**src/rtl/jzjpcc_fetch_pkg.sv**
```systemverilog
// jzjpcc_fetch_pkg: shared types and helpers for the fetch-stage PC and branch target buffer.
//   btb_entry_t : one BTB entry (valid, tag, target, 2-bit direction counter)
//   ctr_t       : 2-bit saturating direction counter
//   sat_update  : saturating counter step toward the resolved direction
package jzjpcc_fetch_pkg;
    // Tag and target fields are sized for the widest supported PC. Narrower
    // configurations zero-extend into them.
    localparam int PC_W_MAX = 32;
    localparam int FIELD_W = PC_W_MAX - 2;

    typedef logic [1:0] ctr_t;

    localparam ctr_t CTR_MIN = 2'b00;
    localparam ctr_t CTR_WEAK_TAKEN = 2'b10;
    localparam ctr_t CTR_MAX = 2'b11;

    typedef struct packed {
        logic valid;
        logic [FIELD_W-1:0] tag;
        logic [FIELD_W-1:0] target;
        ctr_t ctr;
    } btb_entry_t;

    function automatic ctr_t sat_update(input ctr_t ctr, input logic taken);
        return taken ? (ctr == CTR_MAX ? CTR_MAX : ctr + 2'd1)
                     : (ctr == CTR_MIN ? CTR_MIN : ctr - 2'd1);
    endfunction
endpackage

```
**src/rtl/jzjpcc_btb.sv**
```systemverilog
// jzjpcc_btb: direct-mapped branch target buffer with 2-bit direction counters.
//   clock, reset   : clock and asynchronous active-high reset (clears valid bits only)
//   lookup_pc      : PC[PC_WIDTH-1:2] looked up combinationally
//   lookup_taken   : entry hits and its counter predicts taken
//   lookup_target  : target stored in the indexed entry
//   update_*       : resolved control transfer, trains the BTB at the clock edge
//   flush          : invalidates every entry at the clock edge; beats update
module jzjpcc_btb
    import jzjpcc_fetch_pkg::*;
#(
    parameter int PC_WIDTH = 32,
    parameter int BTB_ENTRIES = 16
) (
    input  logic                clock,
    input  logic                reset,
    input  logic [PC_WIDTH-3:0] lookup_pc,
    output logic                lookup_taken,
    output logic [PC_WIDTH-3:0] lookup_target,
    input  logic                update_valid,
    input  logic [PC_WIDTH-3:0] update_pc,
    input  logic [PC_WIDTH-3:0] update_target,
    input  logic                update_taken,
    input  logic                flush
);
    localparam int IDX = $clog2(BTB_ENTRIES);

    btb_entry_t mem [BTB_ENTRIES];
    btb_entry_t rd, wr;
    logic [IDX-1:0] rd_idx, wr_idx;
    logic [FIELD_W-1:0] rd_tag, wr_tag;
    logic wr_hit;

    always_comb begin
        rd_idx = lookup_pc[IDX-1:0];
        wr_idx = update_pc[IDX-1:0];
        rd_tag = FIELD_W'(lookup_pc[PC_WIDTH-3:IDX]);
        wr_tag = FIELD_W'(update_pc[PC_WIDTH-3:IDX]);
        rd = mem[rd_idx];
        wr = mem[wr_idx];
        wr_hit = wr.valid && wr.tag == wr_tag;
        lookup_taken = rd.valid && rd.tag == rd_tag && rd.ctr[1];
        lookup_target = rd.target[PC_WIDTH-3:0];
    end

    // Only the valid bits are reset; the payload of an invalid entry is never used.
    // A not-taken miss leaves the entry alone, so it never allocates.
    always_ff @(posedge clock or posedge reset) begin
        if (reset) begin
            for (int i = 0; i < BTB_ENTRIES; i++) mem[i].valid <= 1'b0;
        end else if (flush) begin
            for (int i = 0; i < BTB_ENTRIES; i++) mem[i].valid <= 1'b0;
        end else if (update_valid && (wr_hit || update_taken)) begin
            mem[wr_idx] <= '{
                valid:  1'b1,
                tag:    wr_tag,
                target: update_taken ? FIELD_W'(update_target) : wr.target,
                ctr:    wr_hit ? sat_update(wr.ctr, update_taken) : CTR_WEAK_TAKEN
            };
        end
    end
endmodule

```
**src/rtl/jzjpcc_pc_btb.sv**
```systemverilog
// jzjpcc_pc_btb: fetch-stage program counter with BTB-based next-PC prediction.
//   clock, reset          : clock and asynchronous active-high reset
//   stall_fetch           : PC register holds (beats redirect)
//   redirect_valid/_pc    : execute-stage correction, highest nextPC priority
//   update_*              : resolved branch/jump used to train the BTB
//   flush_btb             : invalidate all BTB entries
//   currentPC_fetch       : registered fetch PC [PC_WIDTH-1:2]
//   nextPC                : combinational next PC for the memory address register
//   predicted_taken_fetch : BTB predicts currentPC_fetch taken
module jzjpcc_pc_btb
    import jzjpcc_fetch_pkg::*;
#(
    parameter int PC_WIDTH = 32,
    parameter logic [31:0] RESET_VECTOR = 32'h00000000,
    parameter int BTB_ENTRIES = 16
) (
    input  logic                clock,
    input  logic                reset,
    input  logic                stall_fetch,
    input  logic                redirect_valid,
    input  logic [PC_WIDTH-3:0] redirect_pc,
    input  logic                update_valid,
    input  logic [PC_WIDTH-3:0] update_pc,
    input  logic [PC_WIDTH-3:0] update_target,
    input  logic                update_taken,
    input  logic                flush_btb,
    output logic [PC_WIDTH-3:0] currentPC_fetch,
    output logic [PC_WIDTH-3:0] nextPC,
    output logic                predicted_taken_fetch
);
    logic [PC_WIDTH-3:0] pred_target;

    jzjpcc_btb #(.PC_WIDTH(PC_WIDTH), .BTB_ENTRIES(BTB_ENTRIES)) u_btb (
        .clock(clock),
        .reset(reset),
        .lookup_pc(currentPC_fetch),
        .lookup_taken(predicted_taken_fetch),
        .lookup_target(pred_target),
        .update_valid(update_valid),
        .update_pc(update_pc),
        .update_target(update_target),
        .update_taken(update_taken),
        .flush(flush_btb)
    );

    // PC field starts at bit 2, so +1 here is +4 bytes; wraps silently.
    assign nextPC = redirect_valid ? redirect_pc
                  : predicted_taken_fetch ? pred_target
                  : currentPC_fetch + (PC_WIDTH-2)'(1);

    // A stalled redirect is not latched; the requester keeps redirect_valid up.
    always_ff @(posedge clock or posedge reset) begin
        if (reset) currentPC_fetch <= RESET_VECTOR[PC_WIDTH-1:2];
        else if (!stall_fetch) currentPC_fetch <= nextPC;
    end
endmodule

```
**config.mk**
```make
export PLATFORM = asap7
export DESIGN_NAME = jzjpcc_pc_btb
export DESIGN_NICKNAME = d
export VERILOG_FILES = /design/src/rtl/jzjpcc_fetch_pkg.sv /design/src/rtl/jzjpcc_btb.sv /design/src/rtl/jzjpcc_pc_btb.sv
export SDC_FILE = /design/constraint.sdc
export NUM_CORES = 2
export LEC_CHECK = 0
export ABC_AREA = 1
export BUFFER_PORTS_ARGS = -buffer_cell BUFx2_ASAP7_75t_R
export CORE_MARGIN = 1
export CORE_UTILIZATION = 60
export CORNER = BC
export DETAILED_ROUTE_END_ITERATION = 7
export GPL_TIMING_DRIVEN = 1
export PLACE_DENSITY = 0.8
export SYNTH_ARGS = -nofsm -noshare
export SYNTH_HDL_FRONTEND = slang
export SYNTH_SLANG_ARGS = --single-unit
```
**constraint.sdc**
```tcl
# times in ps, capacitances in fF
create_clock -name clock -period 470 [get_ports clock]
set_input_delay 47 -clock clock [delete_from_list [all_inputs] [get_ports clock]]
set_output_delay 47 -clock clock [all_outputs]
set_load 2 [all_outputs]
```
---- Yosys cells after proc, flatten, opt, wreduce, memory -nomap -nowiden ----
Index checks and enable logic that the tools add are counted.
Widths: inputs -> output; s select.
cells by class
  add/sub/neg operators ................... 3
  $lt $le $gt $ge ......................... 3
  equal/unequal tests ..................... 3
  muxes and demuxes ....................... 33
  bitwise operators ....................... 4
  reductions and logical operators ........ 9
operator list
  kind                   number
  $bwmux 1008            1
  $mux 1008              1
  $bmux 63 s4            2
  $mux 63                5
  $demux 63 s4           1
  $mux 30                3
  $eq 30x26->1           2
  $add 30x1->30 const B  1
  $mux 1                 16
  $ge 5x5->1 const B     2
  $not 4->5              2
  $mux 2                 4
  $logic_and 1x1->1      5
  $lt 5x1->1 const B     1
  $reduce_and 3->1       1
  $add 2x1->2 const B    1
  $eq 2x2->1 const B     1
  $logic_not 2->1        1
  $not 1->1              2
  $reduce_bool 2->1      1
  $sub 2x1->2 const B    1
  $logic_or 1x1->1       1
storage, ports and cells
  register bits ........................... 1038
  input bits .............................. 97
  word-level logic and storage cells ...... 120

---- Longest topological paths before layout ----
  depth after elaboration ................. 11
  gate-level depth with buffers ........... 23
  mapped depth without buffers ............ 17

---- Hierarchy ----
From an unflattened synthesis, not the netlist that was laid out.
second synthesis, totals
  cell total of the unflattened synthesis .. 9204
  area total of the unflattened synthesis .. 1101.781 um^2
by module, submodules not included
  module         times used  cells an instance  area an instance (um^2)
  jzjpcc_btb     1           8772               1054.367
  jzjpcc_pc_btb  1           432                47.414

---- Worst setup path before layout ----
OpenSTA, ideal clock, no wires.
  kind .................................... reg-to-output
  start point ............................. register currentPC_fetch[0]
  end point ............................... output nextPC[1]
  arrival time ............................ 345.4 ps
  data required time ...................... 423.0 ps
  path slack .............................. 77.6 ps
  cell stages (with the launch flop) ...... 21
  path through ............................ DFFASRHQNx1 > BUFx3 > INVx1 > BUFx3 > BUFx2 > NOR2x1 > OAI21x1 > AND3x1 > NOR2x1 > NOR3x1 > NOR2x1 > NAND2x1 > NOR2x1 > NAND2x1 > NOR2x1 > NAND2x1 > BUFx3 > BUFx4f > OAI21x1 > AOI21x1 > INVx1
between the ends
  word-level cells in the longest chain between the ends .. 9
  elaborated cells on any way between the ends .. 10
  classes of those cells .................. add/sub (1); eq/ne (1); mux (5); bitwise (1); reduce/logical (2)
RTL lines
  item                                        RTL line             source
  from (decl)                                 jzjpcc_pc_btb.sv:27  output logic [PC_WIDTH-3:0] currentPC_fetch,
  from (signal assigned)                      jzjpcc_pc_btb.sv:53  if (reset) currentPC_fetch <= RESET_VECTOR[PC_WIDTH-1:2];
  from (signal assigned)                      jzjpcc_pc_btb.sv:54  else if (!stall_fetch) currentPC_fetch <= nextPC;
  $not 4->5 (not written as such)             jzjpcc_btb.sv:38     rd = mem[rd_idx];
  $bmux 63 s4                                 jzjpcc_btb.sv:38
  $mux 63 (not written as such) (2 in a row)  jzjpcc_btb.sv:38
  $eq 30x26->1                                jzjpcc_btb.sv:41     lookup_taken = rd.valid && rd.tag == rd_tag && rd.ctr[1];
  $logic_and 1x1->1 (2 in a row)              jzjpcc_btb.sv:41
  $mux 30 (*)                                 jzjpcc_pc_btb.sv:48  : predicted_taken_fetch ? pred_target
  $mux 30 (*)                                 jzjpcc_pc_btb.sv:47  assign nextPC = redirect_valid ? redirect_pc
  to (decl)                                   jzjpcc_pc_btb.sv:28  output logic [PC_WIDTH-3:0] nextPC,
Mark *: on every way between the ends. The rest lies on a longest branch, timed or not. The select of a mux whose other input is x is not followed.

---- Final worst setup path ----
  start point ............................. register currentPC_fetch[1]
  end point ............................... output nextPC[14]
The elaborated chain is that of the path after synthesis.

==> metrics <==
LEAKAGE 705 nW; clk buf depth 3; Main synth FF type DFFHQNx1; area leader, netlist DFFHQNx1; unrepaired setup endpoints after global routing yes; Crit Path Max Fanout 28; final antenna-violating net count 0; largest net degree at the start of global routing 125; Post-Synthesis Cells 9,658; initial core utilization 60.4%; Filler Cells Inserted 9,339; Tcrit/Tclk final 114%; Die Span Y 46.0 microns; TritonCTS clock tree done; placer's final routability congestion estimate 0.638; Num CTS Buffers 52; Max H-tree Level 2; Design Power 11.2 mW; Tightest Pin Transition 357 ps; Ports 158; hold_ws 11.6 ps; die area 2120 sq um; Synth Warn # 17; CP Data Arrival Time 491 ps; Tot GR Track Use 19.7%; failing checks slew limit, setup timing; Min-Delay Path Class in -> reg; critical path class reg -> out; Area Overhead vs Synth 5.31%; Final WS setup -67.5 ps; mapped cell area 1160 sq um; CORE AREA 1930 sq um; Clock Latency Late Sink 86 ps; Place WS 3.64 ps; VDD IR max 5.16 mV; sequential fraction of the synthesis area 24.8%; DP Cell Count 9,883; Rel. slew slack -11.5%; max frequency 1860 MHz; HPWL after DPL 23,800 microns; vias 91.4k; crit path time final 538 ps; Yosys reg bits 974; DRT Wirelength 36,400 microns; Slew Limit Fails 28; Vias/cell 9.02; WL/cell 3.59 microns; drt first pass iters 5; final core occ 63.7%; Port Buf Inserts 157; Final Skew 13.8 ps; top cell type's share of synthesized area 23.3%; share of cells above drive strength 1 15.6%; total congestion overflow 0; pwr dens 9140 nW/um^2; ranking of synthesized cells by area DFFHQNx1, NOR2x1, AOI21x1; Yosys cell types 47; max_cap viols 0; Worst setup SP type flop; Clk pin slew, worst setup/hold paths 17 ps; Critical Path RT 423 ps; ys async rst share 4.72%; die span in x 46.0 microns; Starting DRT DRC Count 1,971; Critical Path Sink Type output pin; n_diodes 0; first-pass GRT wire length 50,600 microns; nets@finish 9,785; Hold Violations, Final 0; vias in the first global route 79.7k; CTS sink cnt 974; Final setup viols 31; syn_area_per_cell 0.120 sq um; residual DRC count 0; row cnt 162; Post-Layout Cell Count 10.1k; CTS root buf BUFx16f; outcome finished, violations left
==> logic make-up (layout without fill, tap and decap cells) <==
| kind of cell | after synthesis | in the layout | synth area share (%) |
|---|---|---|---|
| AND/OR/NAND/NOR | 3533 | 3533 | 33.4 |
| AO/OA/AOI/OAI | 2914 | 2914 | 29.4 |
| buffers and inverters | 2198 | 2226 | 11.9 |
| flip-flops | 974 | 974 | 24.8 |
| XOR/XNOR | 37 | 37 | 0.510 |
| adder cells (fa/ha/maj) | 1 | 1 | 0.0113 |
| other | 1 | 46 | 0.00376 |
==> placed cells by master (no fill, tap or decap), drive strengths merged, types with 30 or more instances in the layout <==
cell,instances
NOR2,1903
AOI21,1406
INV,1291
NOR3,974
BUF,933
DFFHQN,928
OAI21,592
NAND2,464
OA21,317
AO22,186
AO221,170
AO21,137
NAND3,82
AND2,78
DFFASRHQN,46
TIEHI,46
XOR2,30
OAI22,30
==> final cells by class <==
type	instances	area (sq um)	area share (%)
Multi-Input combinational cell	6485	741	60.5
Sequential cell	974	288	23.5
Timing Repair Buffer	858	97.0	7.91
Inverter	1271	56.1	4.58
Clock buffer	75	26.3	2.15
Tap cell	406	11.8	0.966
Clock inverter	22	2.76	0.225
Tie cell	46	2.01	0.164
==> state kept, by name, summed over array words and instances, names as in the netlist <==
signal / count
u_btb.mem: 944
currentPC_fetch: 30
==> stage by stage <==
step / TNS, ps / area, sq um
after floorplan: 0 / 1170
after global placement: 0 / 1170
after detailed placement: 0 / 1170
after CTS: -1370 / 1210
after global routing: -2151 / 1230
final: -1902 / 1230
==> worst max-delay path: stages, from the launching register on <==
cell	delay (ps)
DFFASRHQNx1	50
BUFx3	23
BUFx3	17
NOR2x2	12
BUFx6f	19
NAND2x1	24
NAND3x1	16
NAND2x1	15
NOR2x1	16
OAI21x1	14
NAND2x1	12
NAND2x1	17
NOR2x1	14
NAND3x1	15
NOR2x1	11
BUFx6f	17
BUFx12f	14
BUFx6f	13
AOI21x1	9
AOI21x1	16
INVx1	10
BUFx3	15
==> timing repair <==
action                                  in CTS  in global routing
pin swaps                                    4                 95
endpoints found under the setup margin      31                 31
hold endpoints to repair                   102                  0
setup buffers                               11                 60
hold buffers                                68                  0
resized for setup                           20                148
cloned                                       0                 18
==> power breakdown <==
| part | internal [mW] | switching [mW] |
|---|---|---|
| combinational | 1.49 | 2.63 |
| sequential | 3.78 | 0.322 |
| clock | 1.71 | 1.27 |
| total | 6.98 | 4.22 |
==> worst paths after layout <==
| check | from | end | slack [ps] | cells after the start |
|---|---|---|---|---|
| setup / recovery | currentPC_fetch[1] | nextPC[14] | -68 | 21 |
| hold / removal | redirect_pc[20] | currentPC_fetch[20] | 12 | 6 |
| setup reg to reg | currentPC_fetch[1] | currentPC_fetch[14] | 33 | 22 |
| hold reg to reg | u_btb.mem[693] | u_btb.mem[693] | 46 | 3 |
| max in group asynchronous | reset | currentPC_fetch[16] | 399 | 5 |
| min in group asynchronous | reset | u_btb.mem[503] | 17 | 5 |
==> synth_stat cells (2+ instances only) <==
cell type    number
DFFASRHQNx1      46
OAI21x1         592
OR4x1             4
BUFx5            41
AOI211x1          4
NAND2x1         462
AO221x1         170
INVx2             3
NOR3x2           10
OA22x2           21
NAND3x1          72
OR3x1             2
NAND2x2           2
OA211x2          14
BUFx4f           17
XOR2x2           30
BUFx4            58
BUFx12f          23
AOI22x1           9
AO32x1           14
AND3x1           20
NAND3x2          10
AOI21x1        1406
OAI22x1          30
BUFx2           582
INVx3             2
OA21x2          317
NOR2x1         1902
AND4x1            2
XNOR2x2           7
NOR3x1          964
BUFx3           150
AO22x1          186
BUFx6f           56
AOI221x1         14
DFFHQNx1        928
AO21x1          137
OR2x2             2
AND2x2           78
INVx1          1264
==> per-layer routing <==
metal | track usage [%] | routed length [microns] | vias to the layer above
M7 | 0.0287 | 29 | -
M2 | 42.1 | 9740 | 49200
M4 | 7.54 | 7230 | 1112
M5 | 6.10 | 1870 | 56
M3 | 40.2 | 17400 | 9550
M1 | - | - | 31500
M6 | 0.198 | 78 | 13
Note: power is estimated with default switching activity, not from simulation.
